--- src/rtl/divide_extension_if.sv ---
// -----------------------------------------------------------------------------
// divide_extension_if
// Request/response bundle between the control unit and the RV32M divider.
//   i_start   : request, sampled only while the divider is idle
//   i_flush   : synchronous abort of an in-flight operation
//   i_funct3  : 00 DIV, 01 DIVU, 10 REM, 11 REMU
//   i_op_a    : dividend (rs1), needed only at the start edge
//   i_op_b    : divisor  (rs2), needed only at the start edge
//   o_busy    : high whenever the divider is not idle
//   o_valid   : one-cycle pulse, o_result is valid in that cycle
//   o_result  : quotient or remainder, held until the next o_valid
// master drives requests (control unit), slave is the divider.
// -----------------------------------------------------------------------------
interface divide_extension_if #(
  parameter int XLEN = 32
) ();
  logic            i_start;
  logic            i_flush;
  logic [1:0]      i_funct3;
  logic [XLEN-1:0] i_op_a;
  logic [XLEN-1:0] i_op_b;
  logic            o_busy;
  logic            o_valid;
  logic [XLEN-1:0] o_result;

  modport master (
    output i_start, i_flush, i_funct3, i_op_a, i_op_b,
    input  o_busy, o_valid, o_result
  );

  modport slave (
    input  i_start, i_flush, i_funct3, i_op_a, i_op_b,
    output o_busy, o_valid, o_result
  );
endinterface

--- src/rtl/divide_extension.sv ---
// -----------------------------------------------------------------------------
// divide_extension
// Sequential RV32M divider (DIV, DIVU, REM, REMU), radix-2 restoring, one
// quotient bit per clock. Divide-by-zero and signed overflow finish in one
// cycle without iterating.
//   i_clk    : clock, rising edge
//   i_rst_n  : asynchronous active-low reset
//   bus      : divide_extension_if.slave (start/flush/op select/operands in,
//              busy/valid/result out)
// -----------------------------------------------------------------------------
module divide_extension #(
  parameter int XLEN = 32
) (
  input  logic                i_clk,
  input  logic                i_rst_n,
  divide_extension_if.slave   bus
);

  localparam int CW = $clog2(XLEN);

  localparam logic [1:0] S_IDLE = 2'd0;
  localparam logic [1:0] S_CALC = 2'd1;
  localparam logic [1:0] S_DONE = 2'd2;

  localparam logic [XLEN-1:0] ZERO     = {XLEN{1'b0}};
  localparam logic [XLEN-1:0] ONES     = {XLEN{1'b1}};
  localparam logic [XLEN-1:0] ONE      = {{(XLEN-1){1'b0}}, 1'b1};
  localparam logic [XLEN-1:0] MIN_NEG  = {1'b1, {(XLEN-1){1'b0}}};
  localparam logic [CW-1:0]   CNT_ZERO = {CW{1'b0}};
  localparam logic [CW-1:0]   CNT_ONE  = {{(CW-1){1'b0}}, 1'b1};
  localparam logic [CW-1:0]   CNT_LAST = {CW{1'b1}};

  logic [1:0]      state_q,  state_d;
  logic [CW-1:0]   cnt_q,    cnt_d;
  logic [XLEN-1:0] quo_q,    quo_d;
  logic [XLEN-1:0] rem_q,    rem_d;
  logic [XLEN-1:0] div_q,    div_d;
  logic            is_rem_q, is_rem_d;
  logic            neg_quo_q, neg_quo_d;
  logic            neg_rem_q, neg_rem_d;
  logic [XLEN-1:0] result_q, result_d;
  logic            valid_q,  valid_d;
  logic            busy_q,   busy_d;

  // Operand decode at capture time.
  logic            is_signed_s, a_neg_s, b_neg_s, div0_s, ovf_s;
  logic [XLEN-1:0] abs_a_s, abs_b_s, special_s;

  // One restoring step; the shifted partial remainder needs XLEN+1 bits.
  logic [XLEN:0]   shift_s, diff_s;
  logic            ge_s;
  logic [XLEN-1:0] quo_nx_s, rem_nx_s, final_s;

  function automatic logic [XLEN-1:0] negate(input logic [XLEN-1:0] x);
    return ~x + ONE;
  endfunction

  // Operand magnitudes, signs and single-cycle special-case results.
  always_comb begin
    is_signed_s = ~bus.i_funct3[0];
    a_neg_s     = is_signed_s & bus.i_op_a[XLEN-1];
    b_neg_s     = is_signed_s & bus.i_op_b[XLEN-1];
    abs_a_s     = a_neg_s ? negate(bus.i_op_a) : bus.i_op_a;
    abs_b_s     = b_neg_s ? negate(bus.i_op_b) : bus.i_op_b;
    div0_s      = (bus.i_op_b == ZERO);
    ovf_s       = is_signed_s & (bus.i_op_a == MIN_NEG) & (bus.i_op_b == ONES);
    if (div0_s) begin
      special_s = bus.i_funct3[1] ? bus.i_op_a : ONES;
    end else if (ovf_s) begin
      special_s = bus.i_funct3[1] ? ZERO : MIN_NEG;
    end else begin
      special_s = ZERO;
    end
  end

  // Restoring iteration and sign fix-up of the final step's result.
  always_comb begin
    shift_s  = {rem_q, quo_q[XLEN-1]};
    ge_s     = (shift_s >= {1'b0, div_q});
    diff_s   = shift_s - {1'b0, div_q};
    rem_nx_s = ge_s ? diff_s[XLEN-1:0] : shift_s[XLEN-1:0];
    quo_nx_s = {quo_q[XLEN-2:0], ge_s};
    if (is_rem_q) begin
      final_s = neg_rem_q ? negate(rem_nx_s) : rem_nx_s;
    end else begin
      final_s = neg_quo_q ? negate(quo_nx_s) : quo_nx_s;
    end
  end

  // Next-state logic; flush wins over both start and completion.
  always_comb begin
    state_d   = state_q;
    cnt_d     = cnt_q;
    quo_d     = quo_q;
    rem_d     = rem_q;
    div_d     = div_q;
    is_rem_d  = is_rem_q;
    neg_quo_d = neg_quo_q;
    neg_rem_d = neg_rem_q;
    result_d  = result_q;
    case (state_q)
      S_IDLE: begin
        if (bus.i_start && !bus.i_flush) begin
          quo_d     = abs_a_s;
          rem_d     = ZERO;
          div_d     = abs_b_s;
          cnt_d     = CNT_ZERO;
          is_rem_d  = bus.i_funct3[1];
          neg_quo_d = a_neg_s ^ b_neg_s;
          neg_rem_d = a_neg_s;
          if (div0_s || ovf_s) begin
            result_d = special_s;
            state_d  = S_DONE;
          end else begin
            state_d  = S_CALC;
          end
        end else begin
          state_d = S_IDLE;
        end
      end
      S_CALC: begin
        if (bus.i_flush) begin
          state_d = S_IDLE;
        end else begin
          quo_d = quo_nx_s;
          rem_d = rem_nx_s;
          cnt_d = cnt_q + CNT_ONE;
          if (cnt_q == CNT_LAST) begin
            result_d = final_s;
            state_d  = S_DONE;
          end else begin
            state_d  = S_CALC;
          end
        end
      end
      S_DONE: begin
        state_d = S_IDLE;
      end
      default: begin
        state_d = S_IDLE;
      end
    endcase
    valid_d = (state_d == S_DONE);
    busy_d  = (state_d != S_IDLE);
  end

  // State and output registers.
  always_ff @(posedge i_clk or negedge i_rst_n) begin
    if (!i_rst_n) begin
      state_q   <= S_IDLE;
      cnt_q     <= CNT_ZERO;
      quo_q     <= ZERO;
      rem_q     <= ZERO;
      div_q     <= ZERO;
      is_rem_q  <= 1'b0;
      neg_quo_q <= 1'b0;
      neg_rem_q <= 1'b0;
      result_q  <= ZERO;
      valid_q   <= 1'b0;
      busy_q    <= 1'b0;
    end else begin
      state_q   <= state_d;
      cnt_q     <= cnt_d;
      quo_q     <= quo_d;
      rem_q     <= rem_d;
      div_q     <= div_d;
      is_rem_q  <= is_rem_d;
      neg_quo_q <= neg_quo_d;
      neg_rem_q <= neg_rem_d;
      result_q  <= result_d;
      valid_q   <= valid_d;
      busy_q    <= busy_d;
    end
  end

  assign bus.o_busy   = busy_q;
  assign bus.o_valid  = valid_q;
  assign bus.o_result = result_q;

endmodule

--- src/flat_wrapper.sv ---
// flat-port wrapper written by rule: the top's interface ports become plain ports
module divide_extension_flat 
#(
  parameter int XLEN = 32
)
  (i_clk, i_rst_n, bus_i_start, bus_i_flush, bus_i_funct3, bus_i_op_a, bus_i_op_b, bus_o_busy, bus_o_valid, bus_o_result);
  divide_extension_if #(.XLEN(XLEN)) bus_i ();
  input  logic i_clk;
  input  logic i_rst_n;
  input wire logic [$bits(bus_i.i_start)-1:0] bus_i_start;
  input wire logic [$bits(bus_i.i_flush)-1:0] bus_i_flush;
  input wire logic [$bits(bus_i.i_funct3)-1:0] bus_i_funct3;
  input wire logic [$bits(bus_i.i_op_a)-1:0] bus_i_op_a;
  input wire logic [$bits(bus_i.i_op_b)-1:0] bus_i_op_b;
  output wire logic [$bits(bus_i.o_busy)-1:0] bus_o_busy;
  output wire logic [$bits(bus_i.o_valid)-1:0] bus_o_valid;
  output wire logic [$bits(bus_i.o_result)-1:0] bus_o_result;
  assign bus_i.i_start = bus_i_start;
  assign bus_i.i_flush = bus_i_flush;
  assign bus_i.i_funct3 = bus_i_funct3;
  assign bus_i.i_op_a = bus_i_op_a;
  assign bus_i.i_op_b = bus_i_op_b;
  assign bus_o_busy = bus_i.o_busy;
  assign bus_o_valid = bus_i.o_valid;
  assign bus_o_result = bus_i.o_result;
  divide_extension #(.XLEN(XLEN)) u_core (.i_clk(i_clk), .i_rst_n(i_rst_n), .bus(bus_i));
endmodule
--- config.mk ---
export PLATFORM = asap7
export DESIGN_NAME = divide_extension_flat
export DESIGN_NICKNAME = d
export VERILOG_FILES = /design/src/rtl/divide_extension_if.sv /design/src/rtl/divide_extension.sv /design/src/flat_wrapper.sv
export SDC_FILE = /design/constraint.sdc
export NUM_CORES = 1
export LEC_CHECK = 0
export ABC_AREA = 1
export BUFFER_PORTS_ARGS = -buffer_cell BUFx2_ASAP7_75t_R
export CAP_MARGIN = 10
export CORE_ASPECT_RATIO = 1.2
export CORE_MARGIN = 1
export CORE_UTILIZATION = 30
export CORNER = WC
export DETAILED_ROUTE_END_ITERATION = 6
export PLACE_DENSITY = 0.57
export SLEW_MARGIN = 20
export SYNTH_ARGS = -nofsm -noshare
export SYNTH_HDL_FRONTEND = slang
export SYNTH_SLANG_ARGS = --single-unit
--- constraint.sdc ---
# times in ps, capacitances in fF
create_clock -name i_clk -period 840 [get_ports i_clk]
set_clock_uncertainty 5 [all_clocks]
set_input_delay 126 -clock i_clk [delete_from_list [all_inputs] [get_ports i_clk]]
set_output_delay 126 -clock i_clk [all_outputs]
set_load 2 [all_outputs]
---- Yosys cells after proc, flatten, opt, wreduce, memory -nomap -nowiden ----
Cells that the tools add are included.
cells by class
  add/sub/neg operators ................... 6
  magnitude comparators ................... 1
  equal/unequal tests ..................... 9
  multiplexer cells ....................... 29
  bitwise gates (word level) .............. 10
  reductions and logical operators ........ 10
operators with widths
  cell                     count
  $mux W32                 18
  $pmux W32 S2             3
  $add A32 B1 Y32 const B  4
  $not A32 Y32             4
  $eq A32 B32 Y1 const B   2
  $ge A33 B32 Y1           1
  $logic_not A32 Y1        1
  $sub A32 B32 Y32         1
  $mux W5                  2
  $pmux W5 S2              1
  $mux W2                  4
  $ne A2 B1 Y1 const B     3
  $add A5 B1 Y5 const B    1
  $eq A5 B5 Y1 const B     1
  $reduce_and A5 Y1        1
  $and A1 B1 Y1            4
  $pmux W2 S2              1
  $reduce_bool A2 Y1       2
  $reduce_and A3 Y1        1
  $eq A2 B1 Y1 const B     1
  $eq A2 B2 Y1 const B     1
  $logic_not A2 Y1         1
  $ne A2 B2 Y1 const B     1
  $reduce_and A2 Y1        1
  5 further kinds          5
storage, ports and cells
  flip-flop bits (word level) ............. 140
  input bits .............................. 70
  output and inout port bits .............. 34
  word-level logic and storage cells ...... 76

---- Logic depth before layout (Yosys ltp) ----
Gate-level depths: netlist of the first run.
  word-level depth ........................ 9
  depth in mapped cells ................... 24
  mapped depth without buffers ............ 22

---- Least setup slack after synthesis of the first run ----
Ideal clock, no wire load.
  kind .................................... register to register
  from .................................... register u_core.rem_q[14]
  to ...................................... register u_core.result_q[22] (netlist: u_core.bus.o_result[22])
  data arrival time ....................... 766.2 ps
  path slack .............................. 32.0 ps
  cell stages (with the launch flop) ...... 21
  path buffers ............................ 0
  period minus slack after synthesis ...... 808.0 ps
  cell sequence ........................... DFFASRHQNx1 XNOR2x1 NAND2x1 NOR2x1 AND2x4 NAND2x2 OAI21x1 INVx1 NAND2x2 NOR2x2 NAND2x1 NAND2x1 NOR2x1 NAND2x2 NOR2x1 NAND2x1 NAND2x1 NAND2x1 OR2x2 AOI21x1 OAI21x1
on the way
  cells in the longest elaborated chain, start to end .. 9
  elaborated cells on any way between the ends .. 13
RTL lines
  element                                             RTL line                                        text
  from (decl)                                         divide_extension.sv:36                          logic [XLEN-1:0] rem_q, rem_d;
  from (signal assigned)                              divide_extension.sv:165                         rem_q <= rem_d;
  $sub A32 B32 Y32 or $ge A33 B32 Y1 (tied branches)  divide_extension.sv:80, divide_extension.sv:79
  $mux W32                                            divide_extension.sv:81                          rem_nx_s = ge_s ? diff_s[XLEN-1:0] : shift_s[XLEN-1:0];
  $not A32 Y32                                        divide_extension.sv:55                          return ~x + ONE;
  $add A32 B1 Y32                                     divide_extension.sv:55
  $mux W32                                            divide_extension.sv:84                          final_s = neg_rem_q ? negate(rem_nx_s) : rem_nx_s;
  $mux W32 (*)                                        divide_extension.sv:83                          if (is_rem_q) begin
  $mux W32 (*)                                        divide_extension.sv:128                         if (cnt_q == CNT_LAST) begin
  $mux W32 (*)                                        divide_extension.sv:122                         if (bus.i_flush) begin
  $pmux W32 S2 (*)                                    divide_extension.sv:101                         case (state_q)
  to (signal assigned)                                divide_extension.sv:170                         result_q <= result_d;
  to (decl)                                           divide_extension.sv:41                          logic [XLEN-1:0] result_q, result_d;
Every way passes the cells marked *; elsewhere a longest branch is shown, timed or not. The select of a mux whose other input is x is not followed.
A chain may end at the register's enable or synchronous reset.

---- Worst setup path in the final report of the first run ----
  from .................................... register u_core.div_q[14]
  to ...................................... register u_core.result_q[16] (netlist: u_core.bus.o_result[16])
on the way
  cells in the longest elaborated chain, start to end .. 9
  elaborated cells on any way between the ends .. 13
RTL lines
  element                                             RTL line                                        text
  from (decl)                                         divide_extension.sv:37                          logic [XLEN-1:0] div_q, div_d;
  from (signal assigned)                              divide_extension.sv:166                         div_q <= div_d;
  $sub A32 B32 Y32 or $ge A33 B32 Y1 (tied branches)  divide_extension.sv:80, divide_extension.sv:79
  $mux W32                                            divide_extension.sv:81
  $not A32 Y32                                        divide_extension.sv:55
  $add A32 B1 Y32                                     divide_extension.sv:55
  $mux W32                                            divide_extension.sv:84
  $mux W32 (*)                                        divide_extension.sv:83
  $mux W32 (*)                                        divide_extension.sv:128
  $mux W32 (*)                                        divide_extension.sv:122
  $pmux W32 S2 (*)                                    divide_extension.sv:101
Marked as above.

==> results.md, run 1 <==
- Post-synthesis compound-gate area fraction: 0.286
- Drt total wl: 6110 um
- Die Area: 833 um2
- Routed M2 length: 2350 um
- Antenna diodes: 0
- Hpwl dp: 4960 um
- Highest-count cells in the layout ignoring fill and taps: BUFx2, INVx1, NOR2x1
- Total number of vias: 17200
- Cts bufs inserted: 17
- Synthesized area: 216 um2
- GRT overflow: 0
- Final TNS setup: 0 ps
- Syn Area/Cell: 0.118 um2
- First-pass GRT wire length: 8990 um
- Post-layout instance area: 251 um2
- Fmax: 1220 MHz
- Final net count: 2239
- Worst IR Drop VDD: 2640 uV
- Fin. max-slew vios: 0
- Worst reg2reg path depth: 20
- Area Overhead vs Synth: 15.9%
- Io pins: 104
- Post-Syn Instances: 1839
- Post-synthesis adder-cell area fraction: 0.000944
- Required time worst endpoint: 920 ps
- Normalized max-slew margin: 0.200
- # setup viols final: 0
- Critical path class: reg -> reg
- Crit-path max FO: 7
- Simple logic cell fraction of the synthesized area: 0.282
- Worst-skew pair later-pin latency: 122 ps
- Core area: 713 um2
- DR pass1 iterations: 4
- Multi-input gate area: 145 um2
- HP Class: in -> async
- Pwr Density: 6740 nW/um2
- Largest family of logic cells by synthesized area: compound AO/OA/AOI/OAI gates
- Remaining antenna violation count after routing: 0
- Vias in the first global route: 15300
- XOR/XNOR Fraction of Synth Area: 0.0995
- DR vias/cell: 7.18
- Starting Density: 0.303
- Static Leak: 2600 nW
- Worst Tran Pin Value: 256 ps
- Final Wtd Congestion: 0.600
- Register Area: 52.7 um2
- Drt drc: 0
- M3 WL post-DR: 3190 um
- Most common cell after layout, fill and taps aside: BUFx2
- Total GRT Usage: 0.0885
- Yosys warnings: 1
- Seq/Total Area, Yosys: 0.244
- Unrepaired setup endpoints after global routing: true
- Core Rows: 108
- CTS tree: done
- Clock Sinks: 139
- Yosys cell types: 43
- Share of cells above drive strength 1: 0.274
- Fin. Hold Viols: 0
- WL/cell: 2.55 um
- CTS root buffer: BUFx8
- Port Buffers: 103
- Largest net degree at the start of global routing: 72
- M4 Routed Length: 452 um
- Maxcap violations: 0
- CTS max path bufs: 2
- Status: finished, final reports clean
- Critical path data arrival time: 902 ps
- Crit path launch type: flip-flop
- Setup crit end kind: flip-flop
- Die width: 26.5 um
- Fin crit share: 0.979
- Seq cells post-synth: 139
- Die Ht: 31.4 um
- DRC violation total after the first TritonRoute iteration: 254
- Dominant synthesized flop cell: DFFASRHQNx1
- Placed cell area: 237 um2
- Clock-pin slew on the worst setup and hold paths: 21 ps
- Ys async rst share: 1.00
- FILL cells: 3543
- H-tree Lvls: 4
- Minimum clock period: 823 ps
## report_power, final
part | leakage [nW] | internal (mW) | switching, mW
Combinational | 2160 | 0.518 | 0.752
Clock | 144 | 0.117 | 0.0848
Sequential | 297 | 0.172 | 0.0430
## cells in the mapped netlist, types with 3 or more instances
cell type	count	share of area
INVx1	242	0.049
NOR2x1	228	0.092
NAND2x1	204	0.083
OAI21x1	181	0.098
AO21x1	178	0.072
DFFASRHQNx1	139	0.24
AOI21x1	121	0.065
BUFx2	83	0.028
XOR2x2	80	0.059
XNOR2x2	52	0.039
AND2x2	51	0.021
AND3x1	45	0.018
OA21x2	41	0.019
AO32x1	26	0.014
NAND3x1	25	0.019
NAND2x2	22	0.015
AND4x1	14	0.0066
NOR2x2	12	0.0081
OAI22x1	12	0.0081
OR3x1	12	0.0049
INVx2	9	0.0024
OR4x1	8	0.0038
OR2x2	6	0.0024
BUFx3	5	0.0020
NOR3x1	5	0.0037
OR5x1	5	0.0027
AO22x1	4	0.0024
AOI22x1	4	0.0027
BUFx6f	4	0.0027
AOI211x1	3	0.0024
## sequential cells by signal, indices dropped and copies added, names as in the netlist
| register | cells |
|---|---|
| u_core.bus.o_busy | 1 |
| u_core.bus.o_result | 32 |
| u_core.cnt_q | 5 |
| u_core.div_q | 32 |
| u_core.is_rem_q | 1 |
| u_core.neg_quo_q | 1 |
| u_core.neg_rem_q | 1 |
| u_core.quo_q | 32 |
| u_core.rem_q | 32 |
| u_core.state_q | 2 |
## timing repair
action	in CTS	in global routing
hold endpoints to repair	0	28
gates resized for setup	0	17
endpoints found under the setup margin	1	26
setup buffers	1	56
pin swaps	1	21
hold buffers	0	1
## final timing paths
kind / slack, ps / from / to
worst max register to register: 17 / u_core.div_q[14]$_DFFE_PN0P_ / u_core.bus.o_result[16]$_DFFE_PN0P_
min in group i_clk: 52 / bus_i_flush / u_core.state_q[0]$_DFF_PN0_
max in group asynchronous: 627 / i_rst_n / u_core.div_q[6]$_DFFE_PN0P_
worst max-delay path: 17 / u_core.div_q[14]$_DFFE_PN0P_ / u_core.bus.o_result[16]$_DFFE_PN0P_
worst min-delay path: 27 / i_rst_n / u_core.bus.o_result[12]$_DFFE_PN0P_
worst min register to register: 84 / u_core.bus.o_result[19]$_DFFE_PN0P_ / u_core.bus.o_result[19]$_DFFE_PN0P_
## cells by family after synthesis
kind of cell,Yosys count
and+or+nand+nor,642
buffers and inverters,349
DFF,139
other,1
AOI/OAI and AO/OA,573
xor gates and xnor gates,134
adders and majority gates,1
## cell type report
type                       instances  share of cell area
clock buffer                      17              0.0212
inverter                         253              0.0455
sequential                       139               0.210
clock inverter                    15             0.00977
tap                              216              0.0251
timing repair buffer             268              0.0847
tie                              139              0.0243
multi-input combinational       1350               0.579
## critical path: stages (launching register included)
cell,delay (ps)
DFFASRHQNx1,108
XNOR2x2,82
BUFx3,36
AOI21x1,25
OA21x2,46
OAI21x1,28
INVx1,23
AOI21x1,30
BUFx6f,40
OAI21x1,25
NAND2x1,28
BUFx2,43
NAND2x1,26
NOR2x2,30
NAND2x2,31
NOR2x1,25
AOI21x1,42
NAND2x1,26
AOI21x1,32
OAI21x1,30
AOI21x1,21
## stage by stage
| stage | setup WS [ps] | util | power, mW | instances | hold slack (ps) |
|---|---|---|---|---|---|
| after floorplan | 32.0 | - | 1.21 | 1977 | 74.8 |
| after detailed placement | -8.75 | 0.333 | 1.40 | 2306 | 84.1 |
| final | 17.3 | 0.351 | 1.69 | 2397 | 27.2 |
| after CTS | 2.91 | 0.344 | 1.61 | 2339 | 15.6 |
| after global placement | -6.40 | 0.333 | 1.40 | 2306 | 84.8 |
| after global routing | -5.14 | 0.351 | 1.75 | 2397 | 20.0 |
## metal layers
metal  track usage  vias up  part of all wire
M7               0        -                 0
M6               0        0                 0
M5          0.0191        2             0.019
M4          0.0201       73             0.074
M3           0.190      852              0.52
M2           0.198     9791              0.38
M1               -     6496                 -
Power figures use the tool's default switching activity.
==> inputs of run 2 (changes only) <==
- CORE_UTILIZATION: 30 -> 63
- PLACE_DENSITY: 0.57 -> 0.94
==> results.md, run 2 (same netlist as run 1, synthesis figures left out) <==
- Hpwl dp: 4460 um (-10%)
- H-tree Lvls: 4 (unchanged)
- Net Sw Power: 877 uW (-0.37%)
- WL/cell: 2.57 um (+0.68%)
- Core Rows: 74 (-31%)
- Static Leak: 2500 nW (-3.6%)
- Fmax: 1170 MHz (-4.2%)
- Worst-skew pair later-pin latency: 129 ps (+7 ps)
- Drt drc: 0 (unchanged)
- CTS root buffer: BUFx4
- Setup crit end kind: flip-flop
- Critical path class: reg -> reg
- Required time worst endpoint: 925 ps (+6 ps)
- Worst reg2reg path depth: 20 (unchanged)
- Final net count: 2207 (-1.4%)
- DR pass1 iterations: 4 (unchanged)
- First-pass GRT wire length: 8550 um (-4.9%)
- DP Cell Count: 2213 (-4.0%)
- Antenna diodes: 0 (unchanged)
- Normalized max-slew margin: 0.272 (+0.0728)
- Pint: 749 uW (-7.1%)
- Reg-to-reg slack, setup: -18 ps (-36 ps)
- Worst Tran Pin Value: 233 ps (-23.3 ps)
- Crit path launch type: flip-flop
- Worst IR Drop VDD: 3940 uV (+49%)
- GRT overflow: 0 (unchanged)
- Minimum clock period: 858 ps (+35.7 ps)
- Crit-path max cell delay: 104 ps (-3 ps)
- Largest net degree at the start of global routing: 76 (+5.6%)
- Die width: 18.9 um (-29%)
- FILL cells: 1417 (-60%)
- Share of cells above drive strength 1: 0.265 (-0.00895)
- CP Cell Sequence: BUFx3 -> XNOR2x2 -> AND2x2 -> AND2x2 -> INVx1 -> AOI21x1 -> OAI21x1 -> AOI21x1 -> NOR2x2 -> BUFx12f -> NAND2x1 -> OAI21x1 -> NOR2x1 -> NAND2x1 -> NAND2x1 -> NAND3x1 -> BUFx3 -> AOI21x1 -> AOI21x1 -> OAI22x1
- Fin. max-slew vios: 0 (unchanged)
- Fin cells: 2297 (-4.2%)
- Total GRT Usage: 0.161 (+0.0724)
- Vias in the first global route: 16300 (+5.9%)
- Fin. Hold Viols: 0 (unchanged)
- Starting Density: 0.643 (+0.339)
- Switching share of power: 0.538 (+0.0173)
- Final Wtd Congestion: 0.693 (+15%)
- Status: complete, but fails checks
- Clock-pin slew on the worst setup and hold paths: 23 ps (+3 ps)
- Core area: 337 um2 (-53%)
- HP Class: in -> async
- Critical path data arrival time: 944 ps (+41 ps)
- Total number of vias: 18100 (+5.2%)
- Crit-path max FO: 16 (+9)
- Most Frequent Cell on Critical Path: AOI21x1
- Highest-count cells in the layout ignoring fill and taps: INVx1, NOR2x1, BUFx2
- Cts bufs inserted: 17 (unchanged)
- Clock Sinks: 139 (unchanged)
- Clk pwr share: 0.093 (-0.026)
- DRC violation total after the first TritonRoute iteration: 494 (+94%)
- Slowest stage cell on the critical path: DFFASRHQNx1
- Drt total wl: 5890 um (-3.5%)
- Comb power frac: 0.776 (+0.022)
- CTS max path bufs: 2 (unchanged)
- Reg2reg start: u_core.rem_q[5]$_DFFE_PN0P_
- Port Buffers: 103 (unchanged)
- Failing checks: setup timing
- DR vias/cell: 7.88 (+9.8%)
- Area Overhead vs Synth: 12.5%
- Fin crit share: 1.02 (+0.0425)
- Io pins: 104 (unchanged)
- Die Ht: 22.3 um (-29%)
- Remaining antenna violation count after routing: 0 (unchanged)
- Multi-input gate area: 145 um2 (about the same)
- Register Area: 52.7 um2 (unchanged)
- Maxcap violations: 0 (unchanged)
- Die Area: 422 um2 (-49%)
- Most common cell after layout, fill and taps aside: INVx1
- Sequential power share: 0.132 (+0.005)
- CTS tree: done
- R2R Path End: u_core.bus.o_result[19]$_DFFE_PN0P_
- Total power: 1.63 mW (-3.6%)
- # setup viols final: 17 (+17)
- Final WS setup: -18.3 ps (-35.7 ps)
- Pwr Density: 6690 nW/um2 (-0.69%)
[run 2: what timing repair did]
action                                  4_1_cts  5_1_grt
endpoints found under the hold margin         0        0
pin swaps                                     0       28
hold buffers                                  0        0
endpoints found under the setup margin       13       26
gates resized for setup                       2       23
setup buffers                                 3       49
[run 2: critical path, delay by kind of cell (launching register included)]
family / cells / cell delay (ps)
and+or+nand+nor: 8 / 297
AOI/OAI and AO/OA: 7 / 195
buffers and inverters: 4 / 152
DFF: 1 / 104
xor gates and xnor gates: 1 / 61
[run 2: layout make-up]
cell class | instances | area share
Multi-Input combinational cell | 1350 | 0.597
Sequential cell | 139 | 0.216
Timing Repair Buffer | 236 | 0.0760
Inverter | 253 | 0.0470
Tie cell | 139 | 0.0250
Clock buffer | 23 | 0.0177
Tap cell | 148 | 0.0177
Clock inverter | 9 | 0.00305
[run 2: worst max path at each step]
stage / startpoint / end / cells past startpoint
CTS: u_core.div_q[20]$_DFFE_PN0P_ / u_core.bus.o_result[14]$_DFFE_PN0P_ / 21
global placement: u_core.div_q[18]$_DFFE_PN0P_ / u_core.bus.o_result[10]$_DFFE_PN0P_ / 23
floorplan: u_core.rem_q[14]$_DFFE_PN0P_ / u_core.bus.o_result[22]$_DFFE_PN0P_ / 20
global route: u_core.div_q[4]$_DFFE_PN0P_ / u_core.bus.o_result[17]$_DFFE_PN0P_ / 21
detailed placement: bus_i_op_b[3] / u_core.bus.o_result[23]$_DFFE_PN0P_ / 18
finish: u_core.rem_q[5]$_DFFE_PN0P_ / u_core.bus.o_result[19]$_DFFE_PN0P_ / 20
[run 2: per-layer routing]
metal  up-vias  routed length (um)  GRT usage
M7           -                  28     0.0139
M6           6                   9   0.000148
M5          14                 440     0.0713
M4         279                 742     0.0345
M3        1755                3170      0.361
M2        9620                1510      0.304
M1        6433                   -          -
[run 2: stage by stage]
stage	setup slack, ps	utilization	hold slack (ps)	setup TNS [ps]	instance area, um2
global placement	1.53	0.692	81.9	0	233
global route	-27.3	0.723	6.78	-313	243
detailed placement	-6.89	0.693	85.3	-65.2	233
CTS	0.0813	0.708	8.19	0	238
finish	-18.3	0.723	6.35	-159	243
floorplan	32.0	-	74.8	0	222
[run 2: power groups by stage]
| stage | Combinational [mW] | Sequential, mW | Clock (mW) |
|---|---|---|---|
| 2_1_floorplan | 0.997 | 0.213 | 0 |
| 3_3_place_gp | 1.13 | 0.216 | 0 |
| 3_5_place_dp | 1.15 | 0.217 | 0 |
| 4_1_cts | 1.16 | 0.215 | 0.150 |
| 5_1_grt | 1.30 | 0.216 | 0.156 |
| 6_report | 1.26 | 0.214 | 0.151 |
==> inputs of run 3 (changes only) <==
- SETUP_SLACK_MARGIN: unset -> 10.0
==> results.md, run 3 (same netlist as run 1, synthesis figures left out) <==
- Status: complete, but fails checks
- Failing checks: setup timing
- Multi-input gate area: 146 um2 (+0.50%)
- Share of cells above drive strength 1: 0.277 (+0.0117)
- First-pass GRT wire length: 8600 um (+0.50%)
- Unrepaired setup endpoints after global routing: true
- Fin. max-slew vios: 0 (unchanged)
- Crit-path max cell delay: 124 ps (+19 ps)
- Worst Tran Pin Value: 229 ps (-3.78 ps)
- Required time worst endpoint: 932 ps (+6 ps)
- Total number of vias: 18400 (+1.6%)
- Die Ht: 22.3 um (unchanged)
- Die width: 18.9 um (unchanged)
- Critical path data arrival time: 947 ps (+3 ps)
- Most Frequent Cell on Critical Path: AOI21x1
- Util after Layout: 0.731 (+0.00814)
- Vias in the first global route: 16300 (+0.34%)
- Worst reg2reg path depth: 20 (unchanged)
- CTS max path bufs: 2 (unchanged)
- Final WS setup: -15.0 ps (+3.38 ps)
- Final Wtd Congestion: 0.693 (unchanged)
- Pwr Density: 6880 nW/um2 (+2.7%)
- Fmax: 1170 MHz (+0.39%)
- DRC violation total after the first TritonRoute iteration: 378 (-23%)
- Total power: 1.69 mW (+3.9%)
- Drt drc: 0 (unchanged)
- Static Leak: 2550 nW (+1.7%)
- Normalized max-slew margin: 0.284 (+0.0118)
- CTS tree: done
- Most common cell after layout, fill and taps aside: BUFx2
- Io pins: 104 (unchanged)
- Slowest stage cell on the critical path: DFFASRHQNx1
- Antenna diodes: 0 (unchanged)
- Worst setup path startpoint: u_core.div_q[27]$_DFFE_PN0P_
- GRT overflow: 0 (unchanged)
- Core Rows: 74 (unchanged)
- Worst IR Drop VDD: 4010 uV (+1.9%)
- Hold-fix buffers at CTS: 0 (unchanged)
- CP Cell Sequence: XOR2x2 -> INVx2 -> NAND2x1 -> NOR2x1 -> AND4x2 -> INVx1 -> AOI21x1 -> NOR2x2 -> BUFx2 -> NAND2x1 -> NAND2x2 -> INVx1 -> NAND2x1 -> NOR2x1 -> AOI21x1 -> AOI21x1 -> NAND2x1 -> AOI21x1 -> AOI21x1 -> OAI21x1
- Fin. Hold Viols: 0 (unchanged)
- Remaining antenna violation count after routing: 0 (unchanged)
- Maxcap violations: 0 (unchanged)
- Port Buffers: 103 (unchanged)
- Clock Sinks: 139 (unchanged)
- Reg-to-reg slack, setup: -15 ps (+3 ps)
- Register Area: 52.7 um2 (unchanged)
- Largest net degree at the start of global routing: 76 (unchanged)
- Core area: 337 um2 (unchanged)
- Minimum clock period: 855 ps (-3.38 ps)
- Drt total wl: 6160 um (+4.5%)
- Critical path class: reg -> reg
- Setup slack at placement: -6.89 ps (unchanged)
- Area Overhead vs Synth: 13.8%
- Hpwl dp: 4460 um (unchanged)
- R2R Path End: u_core.bus.o_result[26]$_DFFE_PN0P_
- Highest-count cells in the layout ignoring fill and taps: BUFx2, INVx1, NOR2x1
- Final net count: 2232 (+1.1%)
- Die Area: 422 um2 (unchanged)
- Fin crit share: 1.02 (-0.00402)
- Setup crit end kind: flip-flop
- DR pass1 iterations: 4 (unchanged)
- FILL cells: 1363 (-3.8%)
- Starting Density: 0.643 (unchanged)
- Cts bufs inserted: 17 (unchanged)
- Crit path launch type: flip-flop
- H-tree Lvls: 4 (unchanged)
- HP Class: in -> async
- Worst-skew pair later-pin latency: 131 ps (+2 ps)
- Crit-path max FO: 7 (-9)
- Reg2reg start: u_core.div_q[27]$_DFFE_PN0P_
- # setup viols final: 14 (-3)
- Min Hold Slack: 6.54 ps (+0.192 ps)
- Clock-pin slew on the worst setup and hold paths: 25 ps (about the same)
- WL/cell: 2.65 um (+3.4%)
- DR vias/cell: 7.93 (+0.55%)
- CTS root buffer: BUFx4
- Total GRT Usage: 0.162 (+0.000829)
[run 3: worst max path at each step]
stage | endpoint | cells after the start
3_5_place_dp | u_core.bus.o_result[23]$_DFFE_PN0P_ | 18
5_1_grt | u_core.bus.o_result[26]$_DFFE_PN0P_ | 20
2_1_floorplan | u_core.bus.o_result[22]$_DFFE_PN0P_ | 20
3_3_place_gp | u_core.bus.o_result[10]$_DFFE_PN0P_ | 23
4_1_cts | u_core.bus.o_result[14]$_DFFE_PN0P_ | 21
6_report | u_core.bus.o_result[26]$_DFFE_PN0P_ | 20
[run 3: what timing repair did]
item,4_1_cts,5_1_grt
gates resized for setup,7,29
cloned,0,0
pin swaps,5,46
setup endpoints to repair,21,26
setup buffers,15,62
[run 3: cell type report]
cell class,count,share of cell area
clock buffers,23,0.0175
clock inverters,9,0.00302
inverters,253,0.0464
multi-input cells,1350,0.593
flip-flops and latches,139,0.214
well taps,148,0.0175
tie cells,139,0.0247
repair buffers,261,0.0833
[run 3: critical path, delay by kind of cell, from the launching register on]
kind,cells,cell delay [ps]
xor+xnor,1,66
simple gates,9,317
compound gates,6,179
flops,1,124
buf+inv,4,121
[run 3: layer usage]
| metal | part of all wire | wire length [um] | track usage |
|---|---|---|---|
| M7 | 0.0091 | 56 | 0.0139 |
| M4 | 0.12 | 767 | 0.0334 |
| M5 | 0.085 | 526 | 0.0741 |
| M6 | 0.0021 | 13 | 0.000148 |
| M2 | 0.25 | 1550 | 0.306 |
| M3 | 0.53 | 3250 | 0.362 |
[run 3: power by group]
group / total (mW) / internal, mW / leakage, nW / switching (mW)
logic: 1.33 / 0.524 / 2150 / 0.800
clock network: 0.153 / 0.0862 / 98.7 / 0.0664
registers: 0.214 / 0.171 / 297 / 0.0427
[run 3: per-stage QoR]
stage	area, um2	setup TNS, ps	std cells
2_1_floorplan	222	0	1977
3_3_place_gp	233	0	2213
3_5_place_dp	233	-65.2	2213
4_1_cts	240	0	2260
5_1_grt	246	-94.9	2322
6_report	246	-104	2322
